### config.mk
export PLATFORM = asap7
export DESIGN_NAME = serial_sub
export DESIGN_NICKNAME = d
export VERILOG_FILES = /design/src/rtl/serial_sub.sv
export SDC_FILE = /design/constraint.sdc
export NUM_CORES = 1
export LEC_CHECK = 0
export BUFFER_PORTS_ARGS = -buffer_cell BUFx4_ASAP7_75t_R
export CAP_MARGIN = 0
export CORE_MARGIN = 2
export CORE_UTILIZATION = 49
export CORNER = BC
export DETAILED_ROUTE_END_ITERATION = 10
export PLACE_DENSITY_LB_ADDON = 0.05
export SYNTH_ARGS = -nofsm -noshare
export SYNTH_HDL_FRONTEND = slang
export SYNTH_SLANG_ARGS = --single-unit
### constraint.sdc
# times in ps, capacitances in fF
create_clock -name clk -period 130 [get_ports clk]
set_input_delay 26 -clock clk [delete_from_list [all_inputs] [get_ports clk]]
set_output_delay 26 -clock clk [all_outputs]
set_load 10 [all_outputs]
### src/rtl/serial_sub.sv
// serial_sub: LSB-first bit-serial subtractor d = a - b - bin; optional signed overflow flag under SERIAL_SUB_OVF_EN.
module serial_sub #(
  parameter int WIDTH = 4
) (
  input  logic             clk,
  input  logic             reset,
  input  logic             in_valid,
  output logic             in_ready,
  input  logic [WIDTH-1:0] a,
  input  logic [WIDTH-1:0] b,
  input  logic             bin,
  output logic             out_valid,
  input  logic             out_ready,
  output logic [WIDTH-1:0] d,
  output logic             bout
`ifdef SERIAL_SUB_OVF_EN
  ,
  output logic             ovf
`endif
);
  localparam int CW = $clog2(WIDTH) + 1;
  typedef enum logic [1:0] {IDLE, SHIFT, DONE} state_t;
  state_t state, state_n;
  logic [WIDTH-1:0] sa, sb;
  logic [CW-1:0] cnt;
  logic br, x, br_n, last;
`ifdef SERIAL_SUB_OVF_EN
  logic sd;
`endif
  assign in_ready  = (state == IDLE) && !reset;
  assign out_valid = state == DONE;
  always_comb begin
    x       = sa[0] ^ sb[0] ^ br;
    br_n    = (~sa[0] & sb[0]) | (~(sa[0] ^ sb[0]) & br);
    last    = cnt == CW'(WIDTH - 1);
    state_n = state == IDLE  ? (in_valid ? SHIFT : IDLE) :
              state == SHIFT ? (last ? DONE : SHIFT) :
                               (out_ready ? IDLE : DONE);
  end
  always_ff @(posedge clk) begin
    if (reset) begin
      state <= IDLE;
      sa    <= '0;
      sb    <= '0;
      br    <= 1'b0;
      cnt   <= '0;
      d     <= '0;
      bout  <= 1'b0;
`ifdef SERIAL_SUB_OVF_EN
      sd    <= 1'b0;
      ovf   <= 1'b0;
`endif
    end else begin
      state <= state_n;
      if (state == IDLE && in_valid) begin
        sa  <= a;
        sb  <= b;
        br  <= bin;
        cnt <= '0;
`ifdef SERIAL_SUB_OVF_EN
        sd  <= a[WIDTH-1] ^ b[WIDTH-1];
`endif
      end
      if (state == SHIFT) begin
        sa  <= sa >> 1;
        sb  <= sb >> 1;
        br  <= br_n;
        d   <= {x, d[WIDTH-1:1]};
        cnt <= cnt + 1'b1;
        if (last) begin
          bout <= br_n;
`ifdef SERIAL_SUB_OVF_EN
          // in the last cycle sa[0] is the minuend sign and x the result sign
          ovf  <= sd & (sa[0] ^ x);
`endif
        end
      end
    end
  end
endmodule
==> results of run 1 <==
## timing repair
| item | CTS | global route |
|---|---|---|
| cloned | 2 | 0 |
| setup endpoints to repair | 19 | 26 |
| gates resized for setup | 29 | 12 |
| setup buffers | 8 | 9 |
| pin swaps | 16 | 5 |
| endpoints found under the hold margin | 0 | 0 |
## placed cells by master (no fill, tap or decap), types with 4 or more instances in the layout
cell type,count
AND2x4,5
AO21x1,6
BUFx12f,4
BUFx2,4
BUFx3,18
BUFx4,12
BUFx6f,13
DFFHQNx1,19
INVx1,9
INVx2,4
NAND2x1,8
NOR2x1,5
OA211x2,7
OA21x2,6
## per-layer routing
layer | vias to the layer above | global-route usage [%] | share of wire [%]
M1 | 442 | - | -
M2 | 604 | 9.268 | 36
M3 | 70 | 9.339 | 52
M4 | 17 | 1.849 | 9.0
M5 | 0 | 1.731 | 3.3
M6 | 0 | 0 | 0
M7 | - | 0 | 0
## logic make-up after synthesis
family          after synthesis  synth area share [%]
simple gates                 31                 22.34
flops                        19                 40.43
buf+inv                      21                 10.53
fa+ha+maj                     1                 1.489
compound gates               29                 25.21
## cell usage after synthesis (all sizes together), types with 2 or more instances
| cell type | instances | area share (%) |
|---|---|---|
| OA222 | 3 | 3.8 |
| OA211 | 7 | 6.0 |
| DFFHQN | 19 | 40 |
| AND2 | 5 | 3.2 |
| AND4 | 2 | 1.5 |
| NOR2 | 8 | 6.4 |
| BUF | 6 | 5.2 |
| OR3 | 3 | 1.9 |
| AO32 | 3 | 2.6 |
| INV | 15 | 5.3 |
| AOI211 | 2 | 2.6 |
| OA21 | 5 | 3.7 |
| NAND2 | 9 | 6.2 |
| AO21 | 6 | 3.8 |
| AOI21 | 2 | 1.7 |
## through the flow
stage / hold WS [ps] / TNS [ps]
after floorplan: 31.95 / -42.64
after global placement: 40.54 / -98.06
after detailed placement: 40.37 / -112.8
after CTS: 11.36 / -423.0
after global routing: 10.42 / -616.8
final: 11.50 / -530.9
## state kept, by name, indices dropped and copies added (netlist names)
signal	cells
bout	1
d	4
br	1
sb	4
state	2
cnt	3
sa	4
## final cells by class
cell class,count,share of cell area [%]
Timing Repair Buffer,48,28.01
Tap cell,36,5.017
Inverter,15,4.042
Sequential cell,19,26.48
Multi-Input combinational cell,63,35.05
Clock buffer,4,1.394
## path summary, 6_finish.rpt
check,from,endpoint,slack [ps],depth (start not counted)
worst min register to register,sb[1],sb[0],48,2
worst max register to register,state[0],bout,-30,7
worst max-delay path,state[1],in_ready,-37,4
worst min-delay path,out_ready,state[1],12,3
## worst register-to-register path: cells and delay by family (launching register included)
kind | cells | stage delay, ps
compound gates | 1 | 11
buf+inv | 4 | 50
flops | 1 | 41
simple gates | 2 | 47
## power by group
group | switching (W) | leakage, nW | total, W | internal (W)
sequential | 0.0000146 | 3.09 | 0.000268 | 0.000253
clock | 0.0000705 | 0.174 | 0.000112 | 0.0000412
combinational | 0.000144 | 12.0 | 0.000316 | 0.000173
==> out/results.ini, run 1 <==
[global_routing]
grt_usage_pct = 4.574
grt_pass1_wl_um = 515
grt_pass1_vias = 1094
grt_max_degree = 11
grt_overflow_total = 0

[power]
total_power_w = 0.0006959
powerDensity_mw_per_mm2 = 33260
peakVddDrop_mv = 14.19
leakage_nw = 15.22

[route]
num_vias = 1133
drt-pass1-iter-count = 3
wl_um = 333
drc = 0
m4_length_um = 30
wl_per_cell_um = 1.800
vias_per_cell = 6.124
wl_m2_um = 119
ant_nets = 0
m3_length_um = 172
drtIter0Drc = 24

[die]
placement_rows = 18
start_util_pct = 54.40
die_w_um = 9.288
dieArea_sq_um = 86.27
fp.dieH_um = 9.288
io_pins = 20
core-area_sq_um = 25.19

[timing]
tightest_slew_ps = 33.44
hold_viol = 0
fin_ws_ps = -37.37
max_freq_ghz = 5.975
relSlewSlack_pct = 89.55
drv_slew = 0
rsz0062_at_grt = true
fin_crit_ps = 167.4
setup_viol = 22
finClkSkew_ps = 2.510
min_period_over_period_pct = 128.7

[synthesis]
seq_area_frac_synth_pct = 40.43
syn-cell-area_sq_um = 13.71
synth-async-reset-ratio_pct = 0
synth_area_per_cell_sq_um = 0.1357
yosys_warnings = 1
yosysUniqueCellTypes = 27
ys.flop_type = DFFHQNx1
yosys_register_bits = 19
syn_inst = 101
synthesis.nets = 115

[layout]
fin_util_pct = 83.04
n_fill_cell = 121
area_growth_pct = 52.66
seq_area_sq_um = 5.540
fin_area_sq_um = 20.92
diodes = 0
fin_nets = 164
multiInputGateArea_sq_um = 7.334
finalNonFillerCells = 185
drive_above_1_share_pct = 57.72

[cts]
numCtsBuffers = 3
root_buffer = BUFx2
hold_buffers = 0
clkTransAtPathRegs_ps = 25
clk_latency_ps = 34
cts_tree = built
htree_levels = 1
cts.path.max_buffers = 2
cts.sinks = 19

[worst_setup_path]
critPathArrivalTime_ps = 141
critPathTopFamily = flip-flops
crit_slowest_cell = DFFHQNx1
path_class = flip-flop to output pin
endpoint_kind = output pin
critPathBufInv = 2
worstPathCellList = BUFx6f > AND2x4 > AND2x4 > BUFx12f
required_ps = 104
cp_max_fo = 2
cpPeakStageDelay_ps = 47
crit_top_cell = AND2x4
cp-start-kind = flip-flop

[placed_design]
dp_hpwl_um = 220.8
portBuffers = 19
gp_congestion = 0.5146
dpl_worst_slack_ps = -12.08
dp_cells = 163
place_area_sq_um = 17.35

[run_status]
violations = setup timing
run_status = complete, but fails checks

[job]
maxCapViolCount = 0

[worst_hold_path]
min_path_type = input pin to flip-flop

Power figures use the tool's default switching activity.
==> run 2: changes to the inputs <==
--- a/config.mk
+++ b/config.mk
@@ -8,10 +8,11 @@
 export BUFFER_PORTS_ARGS = -buffer_cell BUFx4_ASAP7_75t_R
 export CAP_MARGIN = 0
 export CORE_MARGIN = 2
-export CORE_UTILIZATION = 49
+export CORE_UTILIZATION = 58
 export CORNER = BC
 export DETAILED_ROUTE_END_ITERATION = 10
 export PLACE_DENSITY_LB_ADDON = 0.05
+export SLEW_MARGIN = 20
 export SYNTH_ARGS = -nofsm -noshare
 export SYNTH_HDL_FRONTEND = slang
 export SYNTH_SLANG_ARGS = --single-unit
==> constraint.sdc (replaced) <==
# times in ps, capacitances in fF
create_clock -name clk -period 200 [get_ports clk]
set_input_delay 40 -clock clk [delete_from_list [all_inputs] [get_ports clk]]
set_output_delay 40 -clock clk [all_outputs]
set_load 10 [all_outputs]
==> out/results.ini, run 2 (synthesized netlist as in run 1, its figures left out) <==
[route]
drt-pass1-iter-count = 4
vias_per_cell = 6.103
num_vias = 946
wl_per_cell_um = 1.587
wl_um = 246
drc = 0
drtIter0Drc = 42
ant_nets = 0

[worst_setup_path]
required_ps = 160
cpPeakStageDelay_ps = 56
worstReg2RegStart = state[0]
crit_top_cell = AND2x2
reg2regPathDepth = 5
critPathTopFamily = flip-flops
critPathArrivalTime_ps = 157
worstPathCellList = AND2x2 > AND2x2 > BUFx4
critPathBufInv = 1
r2r-end = sb[1]
crit_slowest_cell = DFFHQNx2
cp-start-kind = flip-flop
cp_max_fo = 6
endpoint_kind = output pin
path_class = flip-flop to output pin
reg2reg_slack_ps = 44

[run_status]
run_status = finished, final reports clean

[timing]
timing.setup.tns_ps = 0
relSlewSlack_pct = 83.72
max_freq_ghz = 5.080
setup_viol = 0
hold_viol = 0
finClkSkew_ps = 3.394
min_period_over_period_pct = 98.43
fin_ws_ps = 3.149
fin_crit_ps = 196.9
tightest_slew_ps = 52.09
drv_slew = 0
rsz0062_at_grt = false

[layout]
fin_nets = 136
finalNonFillerCells = 155
reg.largest.list = d (4), sa (4), sb (4)
diodes = 0
final_common_cell = BUFx4
layout_common_cells = BUFx4 (19), DFFHQNx1 (18), INVx1 (13), NAND2x1 (8), OA211x2 (7)
drive_above_1_share_pct = 44.63
area_growth_pct = 21.60

[die]
start_util_pct = 62.13
io_pins = 20
dieArea_sq_um = 78.52
placement_rows = 17
fp.dieH_um = 8.861
core-area_sq_um = 22.06
die_w_um = 8.861

[placed_design]
portBuffers = 19
gp_congestion = 0.4919
dp_cells = 151
dpl_worst_slack_ps = 40.88
dp_hpwl_um = 195.6

[cts]
root_buffer = BUFx2
clkTransAtPathRegs_ps = 26
htree_levels = 1
clk_latency_ps = 35
cts.sinks = 19
numCtsBuffers = 3
cts.path.max_buffers = 2
cts_tree = built
cts_setup_buffers = 0

[global_routing]
grt_max_degree = 12
grt_pass1_wl_um = 412
grt_usage_pct = 4.025
grt_overflow_total = 0
grt_pass1_vias = 921

[worst_hold_path]
min_from = reset
min_path_type = input pin to flip-flop
holdPathStages = 2
worstHoldEndpoint = state[0]

[power]
leakage_nw = 9.974
peakVddDrop_mv = 6.973
powerDensity_mw_per_mm2 = 24280
total_power_w = 0.0004046

[job]
maxCapViolCount = 0

-- run 2: changes by cell type in the layout (fill, tap and decap cells not counted), moves of 4 or more --
| cell | before | now |
|---|---|---|
| BUFx12f | 4 | 0 |
| BUFx3 | 18 | 3 |
| AND2x2 | 1 | 5 |
| INVx1 | 9 | 13 |
| AND2x4 | 5 | 0 |
| BUFx4 | 12 | 19 |
| BUFx6f | 13 | 0 |
-- run 2: per-stage QoR --
| stage | cell area (sq um) | hold WS [ps] | utilization (%) |
|---|---|---|---|
| after global routing | 16.66 | 22.28 | 75.55 |
| after CTS | 16.64 | 22.28 | 75.41 |
| after detailed placement | 16.18 | 40.38 | 73.36 |
| after floorplan | 13.71 | 39.10 | - |
| final | 16.66 | 22.67 | 75.55 |
| after global placement | 16.18 | 40.50 | 73.36 |
-- run 2: power breakdown --
part / switching (W) / internal (W)
registers: 0.0000107 / 0.000165
clock network: 0.0000467 / 0.0000541
logic: 0.0000713 / 0.0000571
total: 0.000129 / 0.000276
-- run 2: layer usage --
layer / up-vias / track usage, % / wire length [um]
M7: - / 0 / 0
M6: 0 / 0 / 0
M5: 0 / 1.634 / 10
M4: 13 / 2.030 / 30
M3: 58 / 7.868 / 117
M2: 491 / 8.064 / 87
M1: 384 / - / -
-- run 2: cell type report --
type,instances,area (sq um)
sequential,19,5.555
clock buffer,4,0.4520
fill,107,5.395
multi-input combinational,61,6.721
tap,34,0.9914
inverter,15,0.7436
timing repair buffer,22,2.202
-- run 2: worst register-to-register path: stages, from the launching register on --
cell	delay (ps)
DFFHQNx1	51
BUFx3	24
INVx6	8
OA21x2	28
OA222x2	33
NOR2x2	7
-- run 2: timing repair --
| action | 4_1_cts | 5_1_grt |
|---|---|---|
| hold buffers | 0 | 0 |
| setup endpoints to repair | 0 | 2 |
| resized for setup | 0 | 2 |
-- run 2: worst max path at each step --
| stage | from | endpoint | cells after the start |
|---|---|---|---|
| floorplan | reset | in_ready | 4 |
| global placement | reset | in_ready | 4 |
| detailed placement | reset | in_ready | 4 |
| CTS | state[1] | out_valid | 3 |
| global route | state[1] | in_ready | 3 |
| finish | state[1] | in_ready | 3 |
==> run 3: changes to the inputs <==
--- a/config.mk
+++ b/config.mk
@@ -8,7 +8,7 @@
 export BUFFER_PORTS_ARGS = -buffer_cell BUFx4_ASAP7_75t_R
 export CAP_MARGIN = 0
 export CORE_MARGIN = 2
-export CORE_UTILIZATION = 58
+export CORE_UTILIZATION = 54
 export CORNER = BC
 export DETAILED_ROUTE_END_ITERATION = 10
 export PLACE_DENSITY_LB_ADDON = 0.05
==> constraint.sdc (replaced) <==
# times in ps, capacitances in fF
create_clock -name clk -period 190 [get_ports clk]
set_input_delay 38 -clock clk [delete_from_list [all_inputs] [get_ports clk]]
set_output_delay 38 -clock clk [all_outputs]
set_load 10 [all_outputs]
==> out/results.ini, run 3 (synthesized netlist as in run 1, its figures left out) <==
[run_status]
run_status = finished, final reports clean

[layout]
fin_nets = 140
n_fill_cell = 128
layout_common_cells = BUFx4 (19), DFFHQNx1 (17), INVx1 (14), NAND2x1 (8)
reg.largest.list = d (4), sa (4), sb (4)
diodes = 0
final_common_cell = BUFx4
seq_area_sq_um = 5.570
area_growth_pct = 24.58
finalNonFillerCells = 161
drive_above_1_share_pct = 46.40
multiInputGateArea_sq_um = 6.721

[timing]
drv_slew = 0
setup_viol = 0
rsz0062_at_grt = false
min_period_over_period_pct = 96.28
timing.setup.tns_ps = 0
hold_viol = 0
tightest_slew_ps = 53.69
relSlewSlack_pct = 83.22
finClkSkew_ps = 2.977
max_freq_ghz = 5.467
fin_crit_ps = 182.9

[die]
fp.dieH_um = 9.037
start_util_pct = 56.76
dieArea_sq_um = 81.67
die_w_um = 9.037
core-area_sq_um = 24.14
io_pins = 20
placement_rows = 18

[placed_design]
dp_hpwl_um = 191.7
dp_cells = 154
portBuffers = 19
gp_congestion = 0.5139

[power]
p_sw_w = 0.0001363
p_int_w = 0.0002954
clock_power_share_pct = 24.7
pwr-share-seq_pct = 42.4
peakVddDrop_mv = 10.36
combPwrFrac_pct = 33.0
p_sw_share_pct = 31.58
powerDensity_mw_per_mm2 = 25290
leakage_nw = 10.40

[worst_setup_path]
critPathArrivalTime_ps = 145
endpoint_kind = output pin
path_class = flip-flop to output pin
cp-start-kind = flip-flop
cp_max_fo = 4
required_ps = 152
reg2reg_slack_ps = 14

[global_routing]
grt_pass1_vias = 898
grt_pass1_wl_um = 408
grt_usage_pct = 3.987
grt.m2_usage_pct = 8.041
m4_usage_pct = 2.464
grt_overflow_total = 0
grt_busiest_layer = M2
gr-usage-m3_pct = 7.204
grt_max_degree = 12

[route]
wl_um = 248
num_vias = 964
ant_nets = 0
vias_per_cell = 5.988
drtIter0Drc = 24
drt-pass1-iter-count = 2
wl_per_cell_um = 1.540
drc = 0

[cts]
clkTransAtPathRegs_ps = 26
cts_tree = built
cts.sinks = 19
clk_latency_ps = 35
root_buffer = BUFx2
htree_levels = 1
cts.path.max_buffers = 2
numCtsBuffers = 3

[worst_hold_path]
min_path_type = input pin to flip-flop

[job]
maxCapViolCount = 0

[run 3: changes by cell type in the layout (fill, tap and decap cells not counted), sizes merged]
cell and change:
BUF +4
[run 3: repair_timing]
action,4_1_cts,5_1_grt
hold buffers,0,0
resized for setup,2,0
setup buffers,2,1
setup endpoints to repair,1,1
[run 3: worst paths after layout]
check	from	end	cells after the start
hold / removal	reset	state[0]	2
setup / recovery	state[1]	in_ready	3
hold reg to reg	bout	bout	1
setup reg to reg	state[0]	sa[0]	7
[run 3: power groups by stage]
stage          combinational, W  sequential (W)  clock [W]
2_1_floorplan          0.000117        0.000187          0
3_3_place_gp           0.000136        0.000190          0
3_5_place_dp           0.000136        0.000190          0
4_1_cts                0.000141        0.000184   0.000107
5_1_grt                0.000148        0.000184   0.000111
6_report               0.000142        0.000183   0.000106
[run 3: cell type report]
cell class	count	share of cell area (%)
Clock buffer	4	2.647
Multi-Input combinational cell	61	39.37
Timing Repair Buffer	26	14.94
Tap cell	36	6.149
Sequential cell	19	32.62
Inverter	15	4.270
[run 3: per-layer routing]
layer	share of wire (%)	routed length, um	vias up
M5	5.6	14	0
M7	0	0	-
M4	11	28	15
M6	0	0	0
M2	37	91	513
M1	-	-	392
M3	46	113	44
[run 3: worst max-delay path: stages, from the launching register on]
cell      delay (ps)
DFFHQNx2          49
AND2x2            21
AND2x2            15
BUFx4             24
[run 3: through the flow]
stage	power (W)	hold slack [ps]	setup slack, ps	utilization (%)	instance area (sq um)
floorplan	0.0003037	39.10	32.72	-	13.71
global placement	0.0003258	40.41	29.76	67.63	16.33
detailed placement	0.0003264	40.74	27.97	67.63	16.33
CTS	0.0004315	21.45	0.06904	70.35	16.99
global route	0.0004430	20.84	2.236	70.71	17.07
finish	0.0004317	22.15	7.073	70.71	17.07
